File: config.mk
export PLATFORM = ihp-sg13g2
export DESIGN_NAME = regfile_mp
export DESIGN_NICKNAME = d
export VERILOG_FILES = /design/src/rtl/regfile_mp.sv
export SDC_FILE = /design/constraint.sdc
export NUM_CORES = 1
export LEC_CHECK = 0
export ABC_CLOCK_PERIOD_IN_PS = 3200
export BUFFER_PORTS_ARGS = -buffer_cell sg13g2_buf_2
export CAP_MARGIN = 10
export CORE_UTILIZATION = 35
export CTS_CLUSTER_DIAMETER = 200
export DETAILED_ROUTE_END_ITERATION = 8
export SLEW_MARGIN = 20
export SYNTH_ARGS = -nofsm -noshare
export SYNTH_HDL_FRONTEND = slang
export SYNTH_SLANG_ARGS = --single-unit
File: constraint.sdc
create_clock -name clk -period 3.2 [get_ports clk]
set_input_delay 0.64 -clock clk [delete_from_list [all_inputs] [get_ports clk]]
set_output_delay 0.64 -clock clk [all_outputs]
set_load 0.01 [all_outputs]
File: src/rtl/regfile_mp.sv
// regfile_mp: parametrised multi-port register file with two prioritised
// write ports, optional write-to-read bypass, a write-collision flag and a
// hardware clear sweep engine (IDLE -> SWEEP -> DONE).
// Optional feature macro: REGFILE_ZERO_REG_EN (entry 0 hardwired to zero).
module regfile_mp #(
   parameter int DATA_W = 8,
   parameter int ADDR_W = 4,
   parameter int NUM_RD = 2,
   parameter int BYPASS = 1
) (
   input  logic                     clk,
   input  logic                     reset,
   input  logic [NUM_RD*ADDR_W-1:0] rd_addr,
   output logic [NUM_RD*DATA_W-1:0] rd_data,
   input  logic                     wr0_en,
   input  logic [ADDR_W-1:0]        wr0_addr,
   input  logic [DATA_W-1:0]        wr0_data,
   input  logic                     wr1_en,
   input  logic [ADDR_W-1:0]        wr1_addr,
   input  logic [DATA_W-1:0]        wr1_data,
   input  logic                     clr_req,
   output logic                     clr_busy,
   output logic                     clr_done,
   output logic                     wr_conflict
);

   localparam int DEPTH = 2 ** ADDR_W;
   localparam logic [ADDR_W-1:0] LAST_IDX = ADDR_W'(DEPTH - 1);

`ifdef REGFILE_ZERO_REG_EN
   localparam bit ZERO_REG = 1'b1;
`else
   localparam bit ZERO_REG = 1'b0;
`endif

   typedef enum logic [1:0] {
      IDLE  = 2'd0,
      SWEEP = 2'd1,
      DONE  = 2'd2
   } state_t;

   state_t              state, state_nxt;
   logic [ADDR_W-1:0]   idx;
   logic [DATA_W-1:0]   mem [DEPTH];

   logic                wr_open;
   logic                we0, we1;
   logic                conflict_nxt;
   logic [ADDR_W-1:0]   rd_a;
   logic [DATA_W-1:0]   rd_d;

   // Effective write enables: ports are closed during the sweep, wr1 wins a
   // same-address collision, and address 0 is dropped when it is hardwired.
   always_comb begin
      wr_open      = (state != SWEEP);
      we1          = wr1_en && wr_open && !(ZERO_REG && (wr1_addr == '0));
      we0          = wr0_en && wr_open && !(ZERO_REG && (wr0_addr == '0))
                     && !(wr1_en && (wr1_addr == wr0_addr));
      conflict_nxt = wr_open && wr0_en && wr1_en && (wr0_addr == wr1_addr)
                     && !(ZERO_REG && (wr0_addr == '0));
   end

   // FSM state and sweep index register.
   always_ff @(posedge clk or posedge reset) begin
      if (reset) begin
         state <= IDLE;
         idx   <= '0;
      end else begin
         state <= state_nxt;
         if (state == IDLE && clr_req)
            idx <= '0;
         else if (state == SWEEP)
            idx <= (idx == LAST_IDX) ? '0 : idx + 1'b1;
      end
   end

   // Next-state decode and status outputs.
   always_comb begin
      state_nxt = state;
      clr_busy  = 1'b0;
      clr_done  = 1'b0;
      unique case (state)
         IDLE:  if (clr_req) state_nxt = SWEEP;
         SWEEP: begin
            clr_busy = 1'b1;
            if (idx == LAST_IDX) state_nxt = DONE;
         end
         DONE: begin
            clr_done  = 1'b1;
            state_nxt = IDLE;
         end
         default: state_nxt = IDLE;
      endcase
   end

   // Storage: async clear on reset, one entry zeroed per sweep cycle,
   // otherwise port writes (we0/we1 never target the same entry).
   always_ff @(posedge clk or posedge reset) begin
      if (reset) begin
         for (int unsigned i = 0; i < DEPTH; i++)
            mem[i] <= '0;
      end else if (state == SWEEP) begin
         mem[idx] <= '0;
      end else begin
         if (we0) mem[wr0_addr] <= wr0_data;
         if (we1) mem[wr1_addr] <= wr1_data;
      end
   end

   // Collision flag, registered so it shows the cycle after the collision.
   always_ff @(posedge clk or posedge reset) begin
      if (reset)
         wr_conflict <= 1'b0;
      else
         wr_conflict <= conflict_nxt;
   end

   // Combinational read ports with optional same-cycle forwarding; wr1 is
   // applied last so it overrides wr0 on an address match.
   always_comb begin
      rd_data = '0;
      rd_a    = '0;
      rd_d    = '0;
      for (int unsigned k = 0; k < NUM_RD; k++) begin
         rd_a = rd_addr[k*ADDR_W +: ADDR_W];
         rd_d = mem[rd_a];
         if (BYPASS != 0) begin
            if (we0 && (wr0_addr == rd_a)) rd_d = wr0_data;
            if (we1 && (wr1_addr == rd_a)) rd_d = wr1_data;
         end
         if (ZERO_REG && (rd_a == '0)) rd_d = '0;
         rd_data[k*DATA_W +: DATA_W] = rd_d;
      end
   end

endmodule
# After elaboration in Yosys (flattened, before gate mapping)
# Index checks and enable logic that the tools add are counted.
classes:
  addsub: 1
  mul: 0
  n_div: 0
  magnitude_cmp: 8
  n_eq_ne: 12
  n_shift: 0
  mux: 30
  bitwise: 7
  reduce_logical: 18
ops:
  columns: ["operator", "count"]
  rows:
  - ["128-bit 2-to-1 mux", 4]
  - ["128-bit bitwise mux", 2]
  - ["128-bit AND", 1]
  - ["128-bit inverter", 1]
  - ["8-bit demux with 4-bit select", 3]
  - ["8-bit 2-to-1 mux", 11]
  - ["8-bit binary-select mux with 4-bit select", 2]
  - ["5-bit >= comparator, second input constant", 5]
  - ["4-bit inverter with 5-bit output", 5]
  - ["4-bit == test", 6]
  - ["5-bit by 1-bit less-than comparator with 1-bit output, second input constant", 3]
  - ["1-bit logical AND", 14]
  - ["4-bit 2-to-1 mux", 3]
  - ["4-bit by 1-bit adder with 4-bit output, second input constant", 1]
  - ["4-bit == test, second input constant", 1]
  - ["2-bit 2-to-1 mux", 2]
  - ["2-bit by 1-bit inequality test with 1-bit output, second input constant", 2]
  - ["2-bit one-hot mux with 2 select lines", 1]
  - ["2-bit by 1-bit == test with 1-bit output, second input constant", 1]
  - ["2-bit == test, second input constant", 1]
  - ["2-bit logical NOT", 1]
  - ["1-bit 2-to-1 mux", 2]
  - ["2-bit inequality test, second input constant", 1]
  - ["2-bit AND reduction", 1]
  - ["other kinds (2)", 2]
totals:
  register_bits: 135
  latch_bits: 0
  ramBits: 0
  rom_bits: 0
  in_bits: 37
  memories: 0

# Longest topological paths before layout
# Gate-level depths: netlist of run 1.
depth:
  depth_word: 11
  depth_mapped: 10
  ltp_nobuf: 6

# Worst setup path after synthesis of run 1
# No wires, ideal clock.
synth_path:
  path_type: "input-to-output"
  from: "input rd_addr[1]"
  to: "output rd_data[1]"
  t_arrival_ns: 1.567
  setup_slack_ns: 0.993
  path_stages: 6
  cell_sequence: "buf_4 > buf_2 > mux4_1 > a22oi_1 > a221oi_1 > or3_1"
synth_via:
  elab_chain_cells: 6
synth_lines:
  columns: ["element", "line_no", "rtl"]
  rows:
  - ["start, declared", "13", "input logic [NUM_RD*ADDR_W-1:0] rd_addr,"]
  - ["4-bit inverter with 5-bit output (not written as such)", "126", "rd_d = mem[rd_a];"]
  - ["8-bit binary-select mux with 4-bit select", "126", null]
  - ["8-bit 2-to-1 mux (not written as such) (2 in series)", "126", null]
  - ["8-bit 2-to-1 mux", "128", "if (we0 && (wr0_addr == rd_a)) rd_d = wr0_data;"]
  - ["8-bit 2-to-1 mux (*)", "129", "if (we1 && (wr1_addr == rd_a)) rd_d = wr1_data;"]
  - ["end, declared", "14", "output logic [NUM_RD*DATA_W-1:0] rd_data,"]
# Every way passes the cells marked *; elsewhere a longest branch is shown, timed or not. The select of a mux whose other input is x is not followed.

# Final worst setup path of run 1
layout_path:
  from: "input rd_addr[6]"
  to: "output rd_data[11]"
# The elaborated chain is that of the path after synthesis.

==> summary.txt, run 1 <==
Run status
  • Status: finished, violations left
  • Failing checks: max-fanout violations

Global route
  • Initial antenna violation count: 0
  • GRT Overall Usage: 0.1028
  • Vias in the first global route: roughly 11k
  • Global route total overflow: 0
  • Largest net degree at the start of global routing: 17
  • First-pass GRT wire length: 88,420 um

Critical path
  • CP most frequent cell: buf_2
  • CP required: approximately 2600 ps
  • Critical Path Sink Type: output port
  • Buf/Inv on CP: 4
  • Critical path arrival: approximately 2100 ps
  • Crit-path max cell delay: 290 ps
  • CP max FO: 8
  • Setup CP Type: input pin to output port
  • Cell family with most CP delay: buffers and inverters
  • Worst path cell trace: buf_2 -> buf_2 -> buf_1 -> mux4_1 -> a22oi_1 -> a221oi_1 -> or3_1 -> buf_2
  • Startpoint Class: input pin
  • Slowest cell on crit path: mux4_1

Clock tree
  • CTS resizes: 0
  • CTS tree: built
  • Clk sinks: around 140
  • CTS clk-pin slew, worst paths: roughly 30 ps
  • Cts hold-fix bufs: 0
  • Root Driver: buf_8
  • Clock insertion delay at the later pin of the skew report: approximately 380 ps
  • CTS Buffer Depth: 3
  • CTS Buf Count: 49
  • Post-CTS Setup Bufs: 0
  • H-Tree Depth: 5

Layout
  • Post-layout util: 0.3787
  • Post-Layout Cell Count: between 1k and 1.5k
  • Layout area overhead: 6.449%
  • Share of cells above drive strength 1: 0.1791
  • Number of diodes: 0
  • Most common cell after layout, fill and taps aside: nand3_1
  • Most frequent cells in the layout: 268 x nand3_1, 160 x a22oi_1, 135 x dfrbpq_1, 128 x nand2_1, 124 x buf_1
  • Layout Nets: around 1.4k

Power
  • Pwr dens: approximately 360 nW/um2
  • Peak supply drop: approximately 5500 uV
  • P_leak: roughly 2400 nW

Floorplan
  • Row cnt: 63
  • Die height: 276.7 um
  • Die Span X: 276.7 um
  • Io pins: 56
  • Core area: 57,500 um2
  • Starting Density: 0.3557
  • Tapcells: 0
  • Die ar.: 76,590 um2

Logic synthesis
  • Mean Syn Cell Area: roughly 16 um2
  • Sequential share of the synthesized area: 0.3234
  • Share of the synthesized area in the top cell type: 0.3234
  • Top area cells in the synthesized netlist: dfrbpq_1 32%, mux4_1 12%, nand3_1 12%
  • Mapped Cells: roughly 1.3k
  • Synth Net Count: 1,315
  • Seq cells post-synth: approximately 140
  • Synth warn: 1
  • Syn Std Cell Area: approximately 20,000 um2
  • Count of cell types in the netlist: 36
  • Synth area leader: dfrbpq_1

Timing
  • Layout Skew: 13.31 ps
  • Post-route setup TNS: 0 ps
  • RSZ-0062 raised after global routing: false
  • Worst rel slew slack: 0.7375
  • Max Transition Viols Final: 0
  • Final hold slack: 344.5 ps
  • Fmax: roughly 370 MHz
  • Final period util: 0.8514
  • Slew @ Worst Pin: between 600 and 700 ps
  • Final setup fails: 0
  • Final Hold Fails: 0
  • Minimum clock period: around 2700 ps
  • Max-fanout violation count: 1

Route
  • Drt drc: 0
  • DR WL/cell: ~44 um
  • Vias: 11.68k
  • Detailed Routing Iterations Pass 1: 5
  • Vias per cell: roughly 8.5
  • Total Wirelength: slightly above 60,000 um
  • Detail Route Antenna Nets: 0
  • Initial drt markers: about 1.3k

Worst hold path
  • Hold WC Path Type: flip-flop to flip-flop

Placed design
  • Cells after DPL: around 1.3k
  • Placer congestion estimate: 0.5859
  • Dpl hpwl: roughly 48,000 um
  • Port buffer count: between 50 and 60

Job
  • Number of max-cap violations: 0
## tightest hold or removal path: cells and delay by family, from the launching register on
family | cells | cell delay (ps)
flip-flops | 1 | 210
AND/OR/NAND/NOR | 1 | 60
AO/OA/AOI/OAI | 1 | 40
## cells by family after synthesis
family,synth area share
XOR/XNOR,0.01420
flip-flops,0.3234
AO/OA/AOI/OAI,0.2057
buffers and inverters,0.08492
AND/OR/NAND/NOR,0.2516
multiplexers,0.1201
## metrics by stage
step,setup WS [ps],instance area (um2),total power [mW]
global placement,511.9,20230,5.494
CTS,502.8,21770,7.705
finish,475.4,21770,7.785
detailed placement,505.1,20230,5.555
global route,422.7,21770,8.056
floorplan,46.34,20450,4.902
## registers in the layout (all words and copies together), names as in the netlist
name / count
mem: 128
idx: 4
state: 2
wr_conflict: 1
## synthesized netlist by cell type, drive strengths merged
master	number
o21ai	4
xor2	12
mux4	64
dfrbpq	135
inv	5
nand2	131
nor2	25
and4	1
nor3	19
a21oi	162
nand2b	8
mux2	1
and3	17
nor2b	23
a21o	17
buf	140
xnor2	8
a221oi	16
a22oi	160
nand4	19
nor4	2
or2	1
nand3	268
or3	16
and2	22
nand3b	2
## worst paths after layout
kind	cells past startpoint	slack [ps]	from	to
min in group asynchronous	2	660	reset	mem[108]
max	8	480	rd_addr[6]	rd_data[11]
max reg2reg	9	1300	state[0]	mem[106]
min	2	340	idx[1]	idx[1]
min reg2reg	2	340	idx[1]	idx[1]
max in group asynchronous	5	1650	reset	mem[8]
## cell type report
type                       count  area (um2)
fill                        3611       35720
multi-input combinational    998       12100
sequential                   135        6613
clock buffer                  49        1504
timing repair buffer         185        1473
inverter                       5       39.92
clock inverter                 7       38.10
## layer usage
layer	up-vias	routed length, um	part of all wire	GRT usage
Metal5	-	592	0.0097	0.002659
Metal4	48	6046	0.10	0.01197
Metal3	766	28150	0.46	0.1693
Metal1	5239	-	-	-
Metal2	5627	25930	0.43	0.2339
## report_power, final
part / switching [mW] / internal [mW]
Clock: 0.670 / 1.49
Combinational: 1.21 / 0.840
Sequential: 0.506 / 3.07
Power figures use the tool's default switching activity.
==> run 2: changes to the inputs <==
==> constraint.sdc (replaced) <==
create_clock -name clk -period 3.2 [get_ports clk]
set_input_delay 0.16 -clock clk [delete_from_list [all_inputs] [get_ports clk]]
set_output_delay 0.16 -clock clk [all_outputs]
set_load 0.01 [all_outputs]
==> run 2 against run 1 <==
The run still ends with max-fanout violations unresolved. Sequential power is essentially flat. Die area did not move. Cell count did not move. Core utilization barely moved. Via count is 1.0% lower. Clock skew down 4.4 ps. First-iteration DRC count down 25%. Worst hold slack got worse by 320 ps. Power down 0.27%. Sequential share of layout area about the same. Cell area about the same. Largest power group unchanged. Highest routed layer unchanged.
==> summary.txt, run 2 (synthesized netlist as in run 1, its figures left out) <==
Layout
  • Number of diodes: 0 (unchanged)
  • Multi-input gate area: 12,100 um2 (unchanged)
  • Storage element area: 6613 um2 (unchanged)
  • Layout area overhead: 6.431% (was 6.449%)
  • Most frequent cells in the layout: 268 x nand3_1, 160 x a22oi_1, 135 x dfrbpq_1, 128 x nand2_1, 127 x buf_1 (was 268 x nand3_1, 160 x a22oi_1, 135 x dfrbpq_1, 128 x nand2_1, 124 x buf_1)
  • Post-layout util: 0.3786 (was 0.3787)
  • Max FFs per register: 128 (unchanged)
  • Fillcell total: 3,592 (was 3,611)
  • Top flop regs: mem x128, idx x4, state x2 (unchanged)
  • Register name with the most flops: mem (unchanged)
  • Design area: 21,770 um2 (about the same)
  • Most common cell after layout, fill and taps aside: nand3_1 (unchanged)
  • Share of cells above drive strength 1: 0.1748 (was 0.1791)
  • Layout Nets: 1,411 (unchanged)

Critical path
  • Critical Path Sink Type: output port (unchanged)
  • CP max FO: 8 (unchanged)
  • Setup CP Type: input pin to output port (unchanged)
  • Buf/Inv on CP: 6 (was 4)
  • Critical path arrival: 2130 ps (was 2080 ps)
  • Slowest cell on crit path: dlygate4sd3_1 (was mux4_1)
  • Cell family with most CP delay: buffers and inverters (unchanged)
  • CP most frequent cell: buf_1 (was buf_2)
  • CP required: 3040 ps (was 2560 ps)
  • Crit-path max cell delay: 360 ps (was 290 ps)
  • Worst path cell trace: dlygate4sd3_1 -> buf_2 -> and2_1 -> a21oi_2 -> buf_1 -> buf_1 -> buf_1 -> a221oi_1 -> or3_1 -> buf_2 (was buf_2 -> buf_2 -> buf_1 -> mux4_1 -> a22oi_1 -> a221oi_1 -> or3_1 -> buf_2)
  • Startpoint Class: input pin (unchanged)

Global route
  • Initial antenna violation count: 0 (unchanged)
  • Global route total overflow: 0 (unchanged)
  • Largest net degree at the start of global routing: 17 (unchanged)
  • First-pass GRT wire length: 87,430 um (was 88,420 um)
  • GRT Overall Usage: 0.1017 (was 0.1028)
  • Vias in the first global route: 11.14k (was 11.08k)

Route
  • Drt drc: 0 (unchanged)
  • Vias per cell: 8.382 (was 8.470)
  • Vias: 11.56k (was 11.68k)
  • Metal4 wire length: 5484 um (was 6046 um)
  • Total Wirelength: 60,490 um (was 60,730 um)
  • DR WL/cell: 43.87 um (was 44.04 um)
  • Detailed Routing Iterations Pass 1: 5 (unchanged)
  • Detail Route Antenna Nets: 0 (unchanged)
  • Initial drt markers: 962 (was 1,279)
  • Highest Signal Layer: Metal5 (unchanged)
  • Metal2 Wirelength: 25,660 um (was 25,930 um)
  • Routed wl Metal3: 28,800 um (was 28,150 um)

Clock tree
  • Clock insertion delay at the later pin of the skew report: 380 ps (about the same)
  • CTS Buffer Depth: 3 (unchanged)
  • CTS tree: built (unchanged)
  • CTS Buf Count: 49 (unchanged)
  • Clk sinks: 135 (unchanged)
  • CTS clk-pin slew, worst paths: 30 ps (about the same)
  • H-Tree Depth: 5 (unchanged)
  • CTS resizes: 0 (unchanged)
  • Root Driver: buf_8 (unchanged)

Timing
  • Final Hold Fails: 0 (unchanged)
  • Minimum clock period: 2292 ps (was 2725 ps)
  • Post-route setup TNS: 0 ps (unchanged)
  • RSZ-0062 raised after global routing: false (unchanged)
  • Worst rel slew slack: 0.7515 (was 0.7375)
  • Fmax: 436.3 MHz (was 367.0 MHz)
  • Fin worst setup slack: 907.9 ps (was 475.4 ps)
  • Slew @ Worst Pin: 623.2 ps (was 658.2 ps)
  • Max Transition Viols Final: 0 (unchanged)
  • Final setup fails: 0 (unchanged)
  • Max-fanout violation count: 1 (unchanged)
  • Layout Skew: 8.953 ps (was 13.31 ps)
  • Final period util: 0.7163 (was 0.8514)

Floorplan
  • Die height: 276.7 um (unchanged)
  • Io pins: 56 (unchanged)
  • Die Span X: 276.7 um (unchanged)
  • Starting Density: 0.3557 (unchanged)
  • Die ar.: 76,590 um2 (unchanged)
  • Row cnt: 63 (unchanged)
  • Core area: 57,500 um2 (unchanged)
  • Tapcells: 0 (unchanged)

Placed design
  • Port buffer count: 55 (unchanged)
  • Dpl hpwl: 47,720 um (was 47,810 um)
  • Worst slack at placement: 1178 ps (was 505.1 ps)
  • Placed Area: 20,180 um2 (was 20,230 um2)
  • Placer congestion estimate: 0.6047 (was 0.5859)

Worst hold path
  • Hold WC Path Type: input pin to flip-flop (was flip-flop to flip-flop)

Power
  • Pwr dens: 356.6 nW/um2 (was 357.5 nW/um2)
  • Final Power: 7.764 mW (was 7.785 mW)
  • P_leak: 2357 nW (was 2355 nW)
  • Peak supply drop: 10,200 uV (was 5479 uV)

Run status
  • Status: finished, violations left (unchanged)
  • Failing checks: max-fanout violations (unchanged)

Job
  • Number of max-cap violations: 0 (unchanged)
## run 2: power by group
| part | internal, mW | switching (mW) |
|---|---|---|
| clock | 1.49 | 0.674 |
| sequential | 3.07 | 0.480 |
| combinational | 0.840 | 1.21 |
## run 2: layer usage
| metal | GRT usage | up-vias |
|---|---|---|
| Metal1 | - | 5223 |
| Metal2 | 0.2251 | 5552 |
| Metal3 | 0.1736 | 745 |
| Metal4 | 0.01079 | 39 |
| Metal5 | 0.002299 | - |
## run 2: what timing repair did
action,in CTS,in global routing
hold buffers,2,1
setup buffers,0,0
endpoints found under the hold margin,2,1
## run 2: worst min-delay path, stage by stage
cell,delay [ps]
buf_2,100
nand2_1,50
nand3_1,50
## run 2: per-stage QoR
| stage | std cells | hold WS, ps |
|---|---|---|
| finish | 1379 | 25.11 |
| global route | 1379 | 3.831 |
| CTS | 1378 | 2.820 |
| detailed placement | 1320 | 330.5 |
| global placement | 1320 | 322.9 |
| floorplan | 1278 | 284.5 |
## run 2: worst paths after layout
path / startpoint / end / slack (ps) / cells past startpoint
worst max-delay path: wr1_en / rd_data[6] / 910 / 10
worst min-delay path: wr0_data[5] / mem[61] / 30 / 3
worst max register to register: state[0] / mem[80] / 1160 / 10
worst min register to register: idx[1] / idx[1] / 340 / 2
max in group asynchronous: reset / mem[38] / 2270 / 5
min in group asynchronous: reset / mem[89] / 280 / 3
## run 2: final cells by class
class	count	area share
clock buffer	49	0.06909
clock inverter	7	0.001750
multi-input combinational	998	0.5560
sequential	135	0.3038
inverter	5	0.001834
timing repair buffer	185	0.06751
==> run 3: changes to the inputs <==
--- a/config.mk
+++ b/config.mk
@@ -5,7 +5,7 @@
 export SDC_FILE = /design/constraint.sdc
 export NUM_CORES = 1
 export LEC_CHECK = 0
-export ABC_CLOCK_PERIOD_IN_PS = 3200
+export ABC_CLOCK_PERIOD_IN_PS = 1850
 export BUFFER_PORTS_ARGS = -buffer_cell sg13g2_buf_2
 export CAP_MARGIN = 10
 export CORE_UTILIZATION = 35
==> constraint.sdc (replaced) <==
create_clock -name clk -period 1.85 [get_ports clk]
set_input_delay 0.0925 -clock clk [delete_from_list [all_inputs] [get_ports clk]]
set_output_delay 0.0925 -clock clk [all_outputs]
set_load 0.01 [all_outputs]
==> run 3 against run 2 <==
The flow still finishes with violations (max-fanout violations). Sequential share of layout area decreased by 0.76 points. Power increased by 74%. Cell area increased by 2.6%. Critical path type is now flip-flop to output port.
==> summary.txt, run 3 (synthesized netlist as in run 1, its figures left out) <==
Critical path
  • Critical Path Sink Type: output port (unchanged)
  • Critical path arrival: 1690 ps (was 2130 ps)
  • Reg2Reg Depth: 9 (was 10)
  • CP required: 1760 ps (was 3040 ps)
  • R2r endpoint: mem[108] (was mem[80])
  • Reg2reg setup slack: 260 ps (was 1160 ps)
  • Startpoint Class: flip-flop (was input pin)
  • CP max FO: 8 (unchanged)
  • Setup CP Type: flip-flop to output port (was input pin to output port)
  • Worst r2r src: state[1] (was state[0])

Route
  • Vias per cell: 8.339 (was 8.382)
  • Total Wirelength: 61,370 um (was 60,490 um)
  • Initial drt markers: 1,036 (was 962)
  • Drt drc: 0 (unchanged)
  • Detail Route Antenna Nets: 0 (unchanged)
  • Vias: 11.92k (was 11.56k)
  • Detailed Routing Iterations Pass 1: 5 (unchanged)
  • DR WL/cell: 42.95 um (was 43.87 um)

Clock tree
  • Clock insertion delay at the later pin of the skew report: 380 ps (about the same)
  • H-Tree Depth: 5 (unchanged)
  • Root Driver: buf_8 (unchanged)
  • CTS Buf Count: 49 (unchanged)
  • CTS Buffer Depth: 3 (unchanged)
  • CTS tree: built (unchanged)
  • Clk sinks: 135 (unchanged)
  • CTS clk-pin slew, worst paths: 30 ps (about the same)

Timing
  • Fmax: around 560 MHz
  • Final Hold Fails: 0 (unchanged)
  • Final hold slack: 176.6 ps (was 25.11 ps)
  • Slew @ Worst Pin: 505.8 ps (was 623.2 ps)
  • Minimum clock period: roughly 1800 ps
  • Fin worst setup slack: 63.73 ps (was 907.9 ps)
  • Final setup fails: 0 (unchanged)
  • Max-fanout violation count: 1 (unchanged)
  • Worst rel slew slack: 0.7983 (was 0.7515)
  • Final period util: 0.9656
  • Max Transition Viols Final: 0 (unchanged)
  • Layout Skew: 12.71 ps (was 8.953 ps)

Layout
  • Most common cell after layout, fill and taps aside: nand3_1 (unchanged)
  • Most frequent cells in the layout: 268 x nand3_1, 160 x a22oi_1, 138 x buf_1, 134 x dfrbpq_1, 128 x nand2_1 (was 268 x nand3_1, 160 x a22oi_1, 135 x dfrbpq_1, 128 x nand2_1, 127 x buf_1)
  • Share of cells above drive strength 1: 0.1924 (was 0.1748)
  • Number of diodes: 0 (unchanged)
  • Post-layout util: 0.3885 (was 0.3786)
  • Layout area overhead: 9.199% (was 6.431%)
  • Top flop regs: mem x128, idx x4, state x2 (unchanged)
  • Layout Nets: 1,461 (was 1,411)
  • Register name with the most flops: mem (unchanged)
  • Max FFs per register: 128 (unchanged)

Floorplan
  • Core area: 57,500 um2 (unchanged)
  • Die Span X: 276.7 um (unchanged)
  • Tapcells: 0 (unchanged)
  • Starting Density: 0.3557 (unchanged)
  • Die height: 276.7 um (unchanged)
  • Io pins: 56 (unchanged)
  • Row cnt: 63 (unchanged)
  • Die ar.: 76,590 um2 (unchanged)

Placed design
  • Worst slack at placement: 230.5 ps (was 1178 ps)
  • Dpl hpwl: 48,570 um (was 47,720 um)
  • Placer congestion estimate: 0.5454 (was 0.6047)
  • Port buffer count: 55 (unchanged)

Job
  • Number of max-cap violations: 0 (unchanged)

Global route
  • First-pass GRT wire length: 89,110 um (was 87,430 um)
  • Vias in the first global route: 11.35k (was 11.14k)
  • GRT Overall Usage: 0.1032 (was 0.1017)
  • Initial antenna violation count: 0 (unchanged)
  • Largest net degree at the start of global routing: 17 (unchanged)
  • Global route total overflow: 0 (unchanged)

Worst hold path
  • Hold WC Path Type: input pin to flip-flop (unchanged)
  • Hold_sp: wr0_data[1] (was wr0_data[5])
  • Worst hold endpoint: mem[1] (was mem[61])
  • WHS Path Cells: 4 (was 3)

Power
  • Final Power: 13.53 mW (was 7.764 mW)
  • Pwr dens: 605.9 nW/um2 (was 356.6 nW/um2)
  • Peak supply drop: 9418 uV (was 10,200 uV)
  • P_leak: 2325 nW (was 2357 nW)

Run status
  • Status: finished, violations left (unchanged)
  • Failing checks: max-fanout violations (unchanged)
## run 3: per-layer routing
metal   global-route usage  part of all wire  vias up  wire, um
Metal5                   0            0.0036        -       220
Metal4             0.01557              0.11       36      6538
Metal3              0.1696              0.46      813     28190
Metal2              0.2351              0.43     5737     26420
Metal1                   -                 -     5330         -
## run 3: timing repair
action | CTS | global route
gates resized for setup | 4 | 4
endpoints found under the hold margin | 23 | 2
cloned | 0 | 0
setup buffers | 1 | 6
hold buffers | 10 | 1
pin swaps | 3 | 2
setup endpoints to repair | 10 | 14
## run 3: worst max-delay path, stage by stage (launching register included)
cell	delay (ps)
dfrbpq_1	210
nand2b_2	150
buf_8	100
nand2_1	110
nor3_2	140
buf_8	120
buf_1	100
a221oi_1	50
or3_1	230
buf_2	110
## run 3: worst max path at each step
stage,start,end,slack [ps],cells after the start
after floorplan,reset,idx[0],370,1
after global placement,rd_addr[6],rd_data[9],270,8
after detailed placement,state[1],mem[108],230,7
after CTS,state[1],rd_data[11],0.6,7
after global routing,state[1],rd_data[11],-30,9
final,state[1],rd_data[11],60,9
## run 3: layout make-up
| cell class | instances | area (um2) |
|---|---|---|
| fillers | 3588 | 35160 |
| multi-input cells | 998 | 12110 |
| flip-flops and latches | 135 | 6615 |
| repair buffers | 235 | 2030 |
| clock buffers | 49 | 1504 |
| inverters | 5 | 41.73 |
| clock inverters | 7 | 38.10 |
## run 3: report_power, final
part / total [mW] / internal [mW] / switching (mW)
Sequential: 6.14 / 5.31 / 0.829
Combinational: 3.69 / 1.54 / 2.15
Clock: 3.70 / 2.57 / 1.12
Total: 13.5 / 9.42 / 4.11
## run 3: through the flow
stage               TNS, ps  instances  area, um2
floorplan                 0       1278      20460
global placement          0       1355      20500
detailed placement        0       1355      20500
CTS                       0       1422      22220
global route         -61.58       1429      22340
finish                    0       1429      22340
